File: src/rtl/btn_tick_ctrl.sv
// btn_tick_ctrl: turns the 100 Hz clock level into a one-cycle tick and uses it
// to debounce push-buttons with per-button press and auto-repeat pulses.
module btn_tick_ctrl #(
    parameter int N_BTN = 5,
    parameter int DEB_TICKS = 3,
    parameter int HOLD_TICKS = 30,
    parameter int RPT_TICKS = 8,
    parameter logic [N_BTN-1:0] RPT_EN = 5'b00111
) (
    input  logic             clk,
    input  logic             rst,
    input  logic             clk_100hz,
    input  logic [N_BTN-1:0] btn_raw,
    output logic             tick_out,
    output logic [N_BTN-1:0] btn_level,
    output logic [N_BTN-1:0] btn_pulse
);
    localparam logic [1:0] IDLE = 2'd0;
    localparam logic [1:0] HELD = 2'd1;
    localparam logic [1:0] REPEAT = 2'd2;

    logic             c1_q, c2_q, ch_q, tick_q, tick_d;
    logic [N_BTN-1:0] b1_q, b2_q, db_q, db_d, pulse_q, pulse_d;
    logic [5:0]       dcnt_q [N_BTN];
    logic [5:0]       dcnt_d [N_BTN];
    logic [5:0]       rcnt_q [N_BTN];
    logic [5:0]       rcnt_d [N_BTN];
    logic [1:0]       st_q [N_BTN];
    logic [1:0]       st_d [N_BTN];

    always_comb begin
        tick_d = c2_q & ~ch_q;
        for (int i = 0; i < N_BTN; i++) begin
            db_d[i] = db_q[i];
            dcnt_d[i] = dcnt_q[i];
            rcnt_d[i] = rcnt_q[i];
            st_d[i] = st_q[i];
            pulse_d[i] = 1'b0;
            if (tick_q) begin
                if (b2_q[i] == db_q[i])
                    dcnt_d[i] = '0;
                else if (dcnt_q[i] == 6'(DEB_TICKS - 1)) begin
                    db_d[i] = b2_q[i];
                    dcnt_d[i] = '0;
                end else
                    dcnt_d[i] = dcnt_q[i] + 6'd1;
                // A release seen on this tick wins over any repeat due now.
                if (st_q[i] == IDLE) begin
                    if (db_d[i] && !db_q[i]) begin
                        st_d[i] = HELD;
                        rcnt_d[i] = '0;
                        pulse_d[i] = 1'b1;
                    end
                end else if (!db_d[i]) begin
                    st_d[i] = IDLE;
                    rcnt_d[i] = '0;
                end else if (st_q[i] == HELD) begin
                    if (RPT_EN[i]) begin
                        if (rcnt_q[i] + 6'd1 == 6'(HOLD_TICKS)) begin
                            st_d[i] = REPEAT;
                            rcnt_d[i] = '0;
                            pulse_d[i] = 1'b1;
                        end else
                            rcnt_d[i] = rcnt_q[i] + 6'd1;
                    end
                end else if (rcnt_q[i] + 6'd1 == 6'(RPT_TICKS)) begin
                    rcnt_d[i] = '0;
                    pulse_d[i] = 1'b1;
                end else
                    rcnt_d[i] = rcnt_q[i] + 6'd1;
            end
        end
    end

    always_ff @(posedge clk or posedge rst) begin
        if (rst) begin
            c1_q <= 1'b0;
            c2_q <= 1'b0;
            ch_q <= 1'b0;
            tick_q <= 1'b0;
            b1_q <= '0;
            b2_q <= '0;
            db_q <= '0;
            pulse_q <= '0;
            for (int i = 0; i < N_BTN; i++) begin
                dcnt_q[i] <= '0;
                rcnt_q[i] <= '0;
                st_q[i] <= IDLE;
            end
        end else begin
            c1_q <= clk_100hz;
            c2_q <= c1_q;
            ch_q <= c2_q;
            tick_q <= tick_d;
            b1_q <= btn_raw;
            b2_q <= b1_q;
            db_q <= db_d;
            pulse_q <= pulse_d;
            for (int i = 0; i < N_BTN; i++) begin
                dcnt_q[i] <= dcnt_d[i];
                rcnt_q[i] <= rcnt_d[i];
                st_q[i] <= st_d[i];
            end
        end
    end

    assign tick_out = tick_q;
    assign btn_level = db_q;
    assign btn_pulse = pulse_q;
endmodule
File: config.mk
export PLATFORM = asap7
export DESIGN_NAME = btn_tick_ctrl
export DESIGN_NICKNAME = d
export VERILOG_FILES = /design/src/rtl/btn_tick_ctrl.sv
export SDC_FILE = /design/constraint.sdc
export NUM_CORES = 1
export LEC_CHECK = 0
export BUFFER_PORTS_ARGS = -buffer_cell BUFx4_ASAP7_75t_R
export CORE_ASPECT_RATIO = 0.8
export CORE_UTILIZATION = 40
export CORNER = BC
export DETAILED_ROUTE_END_ITERATION = 10
export GPL_TIMING_DRIVEN = 0
export HOLD_SLACK_MARGIN = 10.0
export PLACE_DENSITY = 0.57
export SKIP_CTS_REPAIR_TIMING = 1
export SYNTH_ARGS = -nofsm -noshare
export SYNTH_HDL_FRONTEND = slang
export SYNTH_SLANG_ARGS = --single-unit
File: constraint.sdc
# times in ps, capacitances in fF
create_clock -name clk -period 258 [get_ports clk]
set_clock_uncertainty 20 [all_clocks]
set_input_delay 51.6 -clock clk [delete_from_list [all_inputs] [get_ports clk]]
set_output_delay 51.6 -clock clk [all_outputs]
set_load 2 [all_outputs]
==> impl_metrics.toml, run 1 <==
[final_layout]
multi_input_area_sq_um = 30.9
n_fill_cell = 834
area_growth_pct = 17.4
finalNetCount = 580
fin_cells = 658
seq_area_sq_um = 30.3
layout-drive-gt1-share_pct = 28.5
layout_common_cells = "DFFASRHQNx1, TIEHIx1, INVx1, NAND2x1, AND3x1"
diodes = 0
final_cell_area_sq_um = 76.1

[cts]
cts_max_level = 3
cts-root-buf = "BUFx4"
tritoncts = "done"
cts-buffers-inserted = 9
clock_path_buffers = 2
clock_sinks = 80
clock_latency_ps = 49
cts.clk_slew.worst_paths_ps = 19

[setup_path]
path_class = "reg -> out"
worstPathMaxFanout = 19
arrival_ps = 176
worstReg2RegEnd = "rcnt_q[16]$_DFFE_PP0P_"
crit_path_end = "tick_out"
cp.required_ps = 186
reg2reg_depth = 6
end_kind = "output pin"
worstSetupStartpoint = "tick_out$_DFF_PP0_"
cp-start-kind = "flop"
r2r-start = "st_q[5]$_DFFE_PP0P_"
r2r_setup_slack_ps = 27

[routing]
drtIter0Drc = 164
post_drt_wl_per_cell_microns = 1.80
drc = 0
routed_via_density = 6.82
drt-total-wl_microns = 1180
route.vias.total = 4487
drtAntennaViolNets = 0
dr.pass1.iters = 4

[global_route]
grt_pass1_wl_microns = 1940
track_usage_pct = 6.88
grt_pass1_vias = 4046
grt_max_degree = 40
grt-ovfl-total = 0

[synth]
syn_inst = 444
ys_ff_latch = 80
synthTopCellsByArea = "DFFASRHQNx1, NAND2x1, AND3x1"
ys_seq_area_share_pct = 46.8
synthDistinctLibCells = 40
synth_top_area_cell = "DFFASRHQNx1"
ys.warnings.count = 1
syn-cell-area_sq_um = 64.8
syn_area_per_cell_sq_um = 0.146
synth_top_area_share_pct = 46.8

[sta]
period_minus_slack_ps = 247
timing.final.crit_share_pct = 95.8
worstMarginPinSlew_ps = 73.3
hold_viol = 0
drv_slew = 0
rsz0062_at_grt = "no"
setup_viol = 0
slew_headroom_pct = 77.1
fmax_mhz = 4040

[power_and_ir_drop]
switching_share_pct = 40.1
seqPwrFrac_pct = 38.6
power_leakage_nw = 36.6
vdd_drop_max_uv = 5760
switchingPower_uw = 672
clock_power_share_pct = 17.4
intPower_mw = 1.00
combinationalPowerShare_pct = 43.9
pwr_density_cell_nw_per_um2 = 22000

[floorplan]
core_area_sq_um = 157
die_h_microns = 13.4
design.die.area_sq_um = 217
ios = 19
initial_core_util_pct = 41.2
die_x_microns = 16.2
rows = 41

[min_path]
min_path_type = "reg -> reg"

[place]
placed_cells = 625
routabilityCongestion = 0.551
port_buffers = 18
placed_area_sq_um = 73.1
hpwl_microns = 822

[run]
drv_cap = 0

[outcome]
status = "complete, no violations"
## sequential cells by signal, summed over array words and instances (netlist names)
register   count
dcnt_q        30
rcnt_q        18
st_q           8
b1_q           5
b2_q           5
btn_level      5
btn_pulse      5
c1_q           1
c2_q           1
ch_q           1
tick_out       1
## power by group through the flow
| stage | sequential (mW) | combinational [mW] | clock, mW |
|---|---|---|---|
| CTS | 0.647 | 0.728 | 0.301 |
| global route | 0.657 | 0.770 | 0.314 |
| finish | 0.647 | 0.735 | 0.292 |
| global placement | 0.658 | 0.717 | 0 |
| floorplan | 0.640 | 0.632 | 0 |
| detailed placement | 0.657 | 0.726 | 0 |
## layer usage
layer | vias up | track usage [%] | part of all wire [%] | wire length, microns
M6 | 0 | 0 | 0 | 0
M1 | 1714 | - | - | -
M7 | - | 0 | 0 | 0
M5 | 0 | 1.41 | 1.4 | 17
M3 | 201 | 13.1 | 48 | 563
M4 | 23 | 2.57 | 6.8 | 80
M2 | 2549 | 16.7 | 44 | 520
## synth_stat cells, drive strengths merged
cell type  instances
AND2              27
AND3              34
AND4              13
AND5              10
AO21              20
AO211              3
AO221              5
AO31               1
AO32               4
AO33               1
AOI21              6
AOI211             3
AOI22              2
BUF               13
DFFASRHQN         80
INV               56
NAND2             43
NAND3              1
NOR2              19
OA21              16
OA211              2
OA31               4
OAI21              5
OAI22              3
OR2               16
OR3               26
OR4               14
OR5                5
TIEHI              1
XOR2              11
## through the flow
stage / setup slack, ps / util [%] / TNS (ps) / total power [mW] / hold slack, ps
after floorplan: 41.7 / - / 0 / 1.27 / 10.8
after global placement: -17.5 / 46.1 / -1110 / 1.37 / 10.9
after detailed placement: 25.9 / 46.5 / 0 / 1.38 / 11.3
after CTS: -29.8 / 47.5 / -29.8 / 1.68 / -17.0
after global routing: 2.69 / 48.4 / 0 / 1.74 / 10.6
final: 10.7 / 48.4 / 0 / 1.67 / 9.69
## cells by family (layout without fill, tap and decap cells)
group                  count (synthesis)  in the layout  synth area share, %
XOR/XNOR                              11             11                 2.72
other                                  1             80               0.0675
buffers and inverters                 69            122                 5.53
AO/OA/AOI/OAI                         75             75                 14.5
AND/OR/NAND/NOR                      208            208                 30.4
flip-flops                            80             80                 46.8
## how the worst min path moves through the flow
stage	startpoint	end	slack, ps	depth (start not counted)
after detailed placement	b1_q[2]$_DFF_PP0_	b2_q[2]$_DFF_PP0_	11	1
final	b1_q[1]$_DFF_PP0_	b2_q[1]$_DFF_PP0_	10	1
after floorplan	b1_q[0]$_DFF_PP0_	b2_q[0]$_DFF_PP0_	11	1
after CTS	btn_raw[4]	b1_q[4]$_DFF_PP0_	-17	1
after global placement	b1_q[2]$_DFF_PP0_	b2_q[2]$_DFF_PP0_	11	1
after global routing	rst	dcnt_q[10]$_DFFE_PP0P_	11	3
## final cells by class
type / instances / area share (%)
buffer: 12 / 1.38
clock buffer: 11 / 1.61
clock inverter: 4 / 0.460
inverter: 56 / 3.30
multi-input combinational: 294 / 40.6
sequential: 80 / 39.9
tap: 82 / 3.14
tie: 80 / 4.60
timing repair buffer: 39 / 5.08
## worst max-delay path, cell delays in order, from the launching register on
cell	delay, ps
DFFASRHQNx1	40
BUFx2	25
INVx3	25
BUFx4	31
Note: power is estimated with default switching activity, not from simulation.
==> run 2, diff against run 1 <==
==> constraint.sdc (replaced) <==
# times in ps, capacitances in fF
create_clock -name clk -period 250 [get_ports clk]
set_clock_uncertainty 20 [all_clocks]
set_input_delay 50 -clock clk [delete_from_list [all_inputs] [get_ports clk]]
set_output_delay 50 -clock clk [all_outputs]
set_load 10 [all_outputs]
==> impl_metrics.toml, run 2 (synthesis results as in run 1) <==
[outcome]
status = "complete, no violations"

[power_and_ir_drop]
switchingPower_uw = 749
vdd_drop_max_uv = 6090
total_power_mw = 1.78
combinationalPowerShare_pct = 45.7
pwr_density_cell_nw_per_um2 = 23400
seqPwrFrac_pct = 37.4
clock_power_share_pct = 16.9
intPower_mw = 1.04
power_leakage_nw = 36.8
switching_share_pct = 41.9

[cts]
cts-root-buf = "BUFx4"
cts.clk_slew.worst_paths_ps = 19
clock_latency_ps = 49
clock_sinks = 80
clock_path_buffers = 2
cts_max_level = 3
tritoncts = "done"
cts-buffers-inserted = 9

[final_layout]
seq_area_sq_um = 30.3
post-route-util_pct = 48.5
layout-drive-gt1-share_pct = 28.7
fin_cells = 660
area_growth_pct = 17.8
top_regs = "dcnt_q x30, rcnt_q x18, st_q x8"
top_register = "dcnt_q"
layout_common_cells = "DFFASRHQNx1, TIEHIx1, INVx1, NAND2x1, AND3x1"
diodes = 0
n_fill_cell = 833
finalNetCount = 582
multi_input_area_sq_um = 30.9
largest_reg_flops = 30
final_cell_area_sq_um = 76.3

[setup_path]
arrival_ps = 172
path_buf_inv = 4
cp_slowest_cell = "DFFASRHQNx1"
path_class = "reg -> out"
cp-start-kind = "flop"
end_kind = "output pin"
cp.required_ps = 180
cp_top_family = "buffers and inverters"
worstPathMaxFanout = 10
path_cells = "BUFx3 -> INVx4 -> BUFx6f -> BUFx4f"
cpPeakStageDelay_ps = 41

[global_route]
grt-ovfl-total = 0
grt_pass1_wl_microns = 1940
grt_pass1_vias = 4046
grt_max_degree = 40
track_usage_pct = 6.88

[sta]
period_minus_slack_ps = 242
worstMarginPinSlew_ps = 73.2
fmax_mhz = 4140
rsz0062_at_grt = "no"
slew_headroom_pct = 77.1
hold_viol = 0
setup_viol = 0
fin_hold_ws_ps = 9.71
drv_slew = 0
fin_ws_ps = 8.19
timing.final.crit_share_pct = 96.7
setup_tns_ps = 0

[routing]
drt-total-wl_microns = 1180
routed_via_density = 6.79
route.vias.total = 4482
drc = 0
post_drt_wl_per_cell_microns = 1.79
drtAntennaViolNets = 0
dr.pass1.iters = 4
drtIter0Drc = 145

[floorplan]
design.die.area_sq_um = 217
rows = 41
die_h_microns = 13.4
core_area_sq_um = 157
ios = 19
initial_core_util_pct = 41.2
die_x_microns = 16.2

[place]
placed_cells = 625
port_buffers = 18
dp_slack_ps = 12.4
placed_area_sq_um = 73.1
hpwl_microns = 822
routabilityCongestion = 0.551

[min_path]
min_path_type = "reg -> reg"

[run]
drv_cap = 0
run 2: cell types whose count changed in the layout (fill, tap and decap cells not counted):
cell / previous run / this run
BUFx3: 2 / 3
BUFx4: 27 / 26
BUFx4f: 0 / 1
BUFx6f: 2 / 3
INVx3: 3 / 2
INVx4: 0 / 1
run 2: power by group through the flow:
stage          Sequential (mW)  Clock (mW)  Combinational (mW)
4_1_cts                  0.667       0.310               0.809
5_1_grt                  0.678       0.324               0.854
3_5_place_dp             0.678           0               0.807
3_3_place_gp             0.679           0               0.797
6_report                 0.668       0.301               0.816
2_1_floorplan            0.661           0               0.709
run 2: cell type report:
type / count / share of cell area [%]
clock inverter: 4 / 0.458
clock buffer: 11 / 1.60
timing repair buffer: 40 / 5.18
sequential: 80 / 39.7
buffer: 13 / 1.59
tap: 82 / 3.13
multi-input combinational: 294 / 40.4
inverter: 56 / 3.30
tie: 80 / 4.58
run 2: worst register-to-register path, stage by stage (launching register included):
cell	delay (ps)
DFFASRHQNx1	60
AO21x1	25
OR5x1	36
OAI21x1	12
BUFx6f	19
AND4x1	24
AO211x2	21
run 2: layer usage:
layer / global-route usage (%) / wire, microns / up-vias
M7: 0 / 0 / -
M2: 16.7 / 519 / 2552
M6: 0 / 0 / 0
M1: - / - / 1718
M4: 2.57 / 84 / 20
M5: 1.41 / 17 / 0
M3: 13.1 / 562 / 192
run 2: worst paths after layout:
kind / startpoint / to / slack, ps / cells after the start
worst max-delay path: tick_out$_DFF_PP0_ / tick_out / 8 / 4
worst min-delay path: b1_q[1]$_DFF_PP0_ / b2_q[1]$_DFF_PP0_ / 10 / 1
worst max register to register: st_q[5]$_DFFE_PP0P_ / rcnt_q[16]$_DFFE_PP0P_ / 20 / 6
worst min register to register: b1_q[1]$_DFF_PP0_ / b2_q[1]$_DFF_PP0_ / 10 / 1
max in group asynchronous: rst / rcnt_q[18]$_DFFE_PP0P_ / 131 / 5
min in group asynchronous: rst / dcnt_q[10]$_DFFE_PP0P_ / 23 / 4
==> run 3, diff against run 2 <==
Settings changed: BUFFER_PORTS_ARGS -buffer_cell BUFx4_ASAP7_75t_R to default, CAP_MARGIN from default to 15, DONT_BUFFER_PORTS from default to 1, PLACE_DENSITY 0.57 to 0.58.
Clock period 250 ps to 220 ps, I/O delays scaled along.
==> impl_metrics.toml, run 3 (synthesis results as in run 1) <==
[routing]
drt-total-wl_microns = 1250
m3_length_microns = 628
drtIter0Drc = 71
dr.pass1.iters = 3
routed_via_density = 6.81
route.vias.total = 4621
wl_m4_microns = 72
post_drt_wl_per_cell_microns = 1.84
drc = 0
wl_m2_microns = 528
drtAntennaViolNets = 0

[final_layout]
layout-drive-gt1-share_pct = 32.0
fin_cells = 679
top_regs = "dcnt_q x30, rcnt_q x18, st_q x8"
finalNetCount = 600
diodes = 0
top_register = "dcnt_q"
largest_reg_flops = 30
area_growth_pct = 20.2
final_cell_area_sq_um = 77.9
layout_common_cells = "DFFASRHQNx1, TIEHIx1, INVx1, NAND2x1, BUFx2"
n_fill_cell = 819

[cts]
clock_sinks = 80
tritoncts = "done"
cts_max_level = 3
clock_latency_ps = 50
clock_path_buffers = 2
cts-buffers-inserted = 9
cts-root-buf = "BUFx4"
cts.clk_slew.worst_paths_ps = 21

[setup_path]
worstReg2RegEnd = "rcnt_q[27]$_DFFE_PP0P_"
worstPathMaxFanout = 8
path_class = "reg -> reg"
cp.required_ps = 245
end_kind = "flop"
reg2reg_depth = 5
r2r_setup_slack_ps = 4
cp-start-kind = "flop"
r2r-start = "dcnt_q[26]$_DFFE_PP0P_"
worstSetupStartpoint = "dcnt_q[26]$_DFFE_PP0P_"
arrival_ps = 241

[place]
port_buffers = 0
placed_area_sq_um = 71.3
placed_cells = 607
routabilityCongestion = 0.532
dp_slack_ps = -10.5
hpwl_microns = 830

[sta]
slew_headroom_pct = 79.1
worstMarginPinSlew_ps = 66.8
setup_viol = 0
period_minus_slack_ps = 216
fin_hold_ws_ps = 8.76
fin_ws_ps = 3.88
rsz0062_at_grt = "yes"
drv_slew = 0
timing.final.crit_share_pct = 98.2
setup_tns_ps = 0
fmax_mhz = 4630
hold_viol = 0

[global_route]
track_usage_pct = 6.97
grt-ovfl-total = 0
grt_pass1_vias = 3970
grt_pass1_wl_microns = 1950
grt_max_degree = 38

[min_path]
whs_path_depth = 1
min_to = "b2_q[4]$_DFF_PP0_"
holdCritStartpoint = "b1_q[4]$_DFF_PP0_"
min_path_type = "reg -> reg"

[power_and_ir_drop]
vdd_drop_max_uv = 6490
power_leakage_nw = 39.0
pwr_density_cell_nw_per_um2 = 26800

[floorplan]
design.die.area_sq_um = 217
rows = 41
ios = 19
initial_core_util_pct = 41.2
die_h_microns = 13.4
core_area_sq_um = 157
die_x_microns = 16.2

[run]
drv_cap = 0

[outcome]
status = "complete, no violations"
-- run 3: worst max-delay path by stage --
stage / end / cells after the start / slack [ps]
6_report: rcnt_q[27]$_DFFE_PP0P_ / 5 / 4
5_1_grt: rcnt_q[27]$_DFFE_PP0P_ / 5 / 0.06
4_1_cts: tick_out / 3 / -48
3_5_place_dp: rcnt_q[13]$_DFFE_PP0P_ / 5 / -11
3_3_place_gp: rcnt_q[23]$_DFFE_PP0P_ / 1 / -33
2_1_floorplan: rcnt_q[13]$_DFFE_PP0P_ / 6 / 4
-- run 3: final cells by class --
| type | instances | area, sq um | area share (%) |
|---|---|---|---|
| Buffer | 13 | 1.40 | 1.80 |
| Clock buffer | 11 | 1.22 | 1.57 |
| Clock inverter | 5 | 0.481 | 0.618 |
| Inverter | 56 | 2.62 | 3.37 |
| Multi-Input combinational cell | 294 | 30.9 | 39.6 |
| Sequential cell | 80 | 30.3 | 38.9 |
| Tap cell | 82 | 2.39 | 3.07 |
| Tie cell | 80 | 3.50 | 4.49 |
| Timing Repair Buffer | 58 | 5.09 | 6.53 |
-- run 3: critical path, cell delays in order (launching register included) --
cell and delay [ps]:
DFFASRHQNx1 58, NAND2x1 9, OR4x1 39, OR5x1 39, AND3x2 21, OA31x2 23
-- run 3: report_power, final --
group	internal, mW	switching [mW]	total (mW)
logic	0.459	0.514	0.974
registers	0.595	0.158	0.752
clock network	0.151	0.210	0.362
-- run 3: routing by layer --
| metal | part of all wire (%) | track usage (%) | vias to the layer above |
|---|---|---|---|
| M1 | - | - | 1755 |
| M2 | 42 | 17.0 | 2660 |
| M3 | 50 | 13.4 | 185 |
| M4 | 5.8 | 2.12 | 21 |
| M5 | 1.7 | 1.75 | 0 |
| M6 | 0 | 0 | 0 |
| M7 | 0 | 0 | - |
-- run 3: metrics by stage --
| step | util (%) | total power [mW] |
|---|---|---|
| floorplan | - | 1.56 |
| global placement | 44.9 | 1.63 |
| detailed placement | 45.4 | 1.65 |
| CTS | 46.4 | 2.01 |
| global route | 49.6 | 2.16 |
| finish | 49.6 | 2.09 |
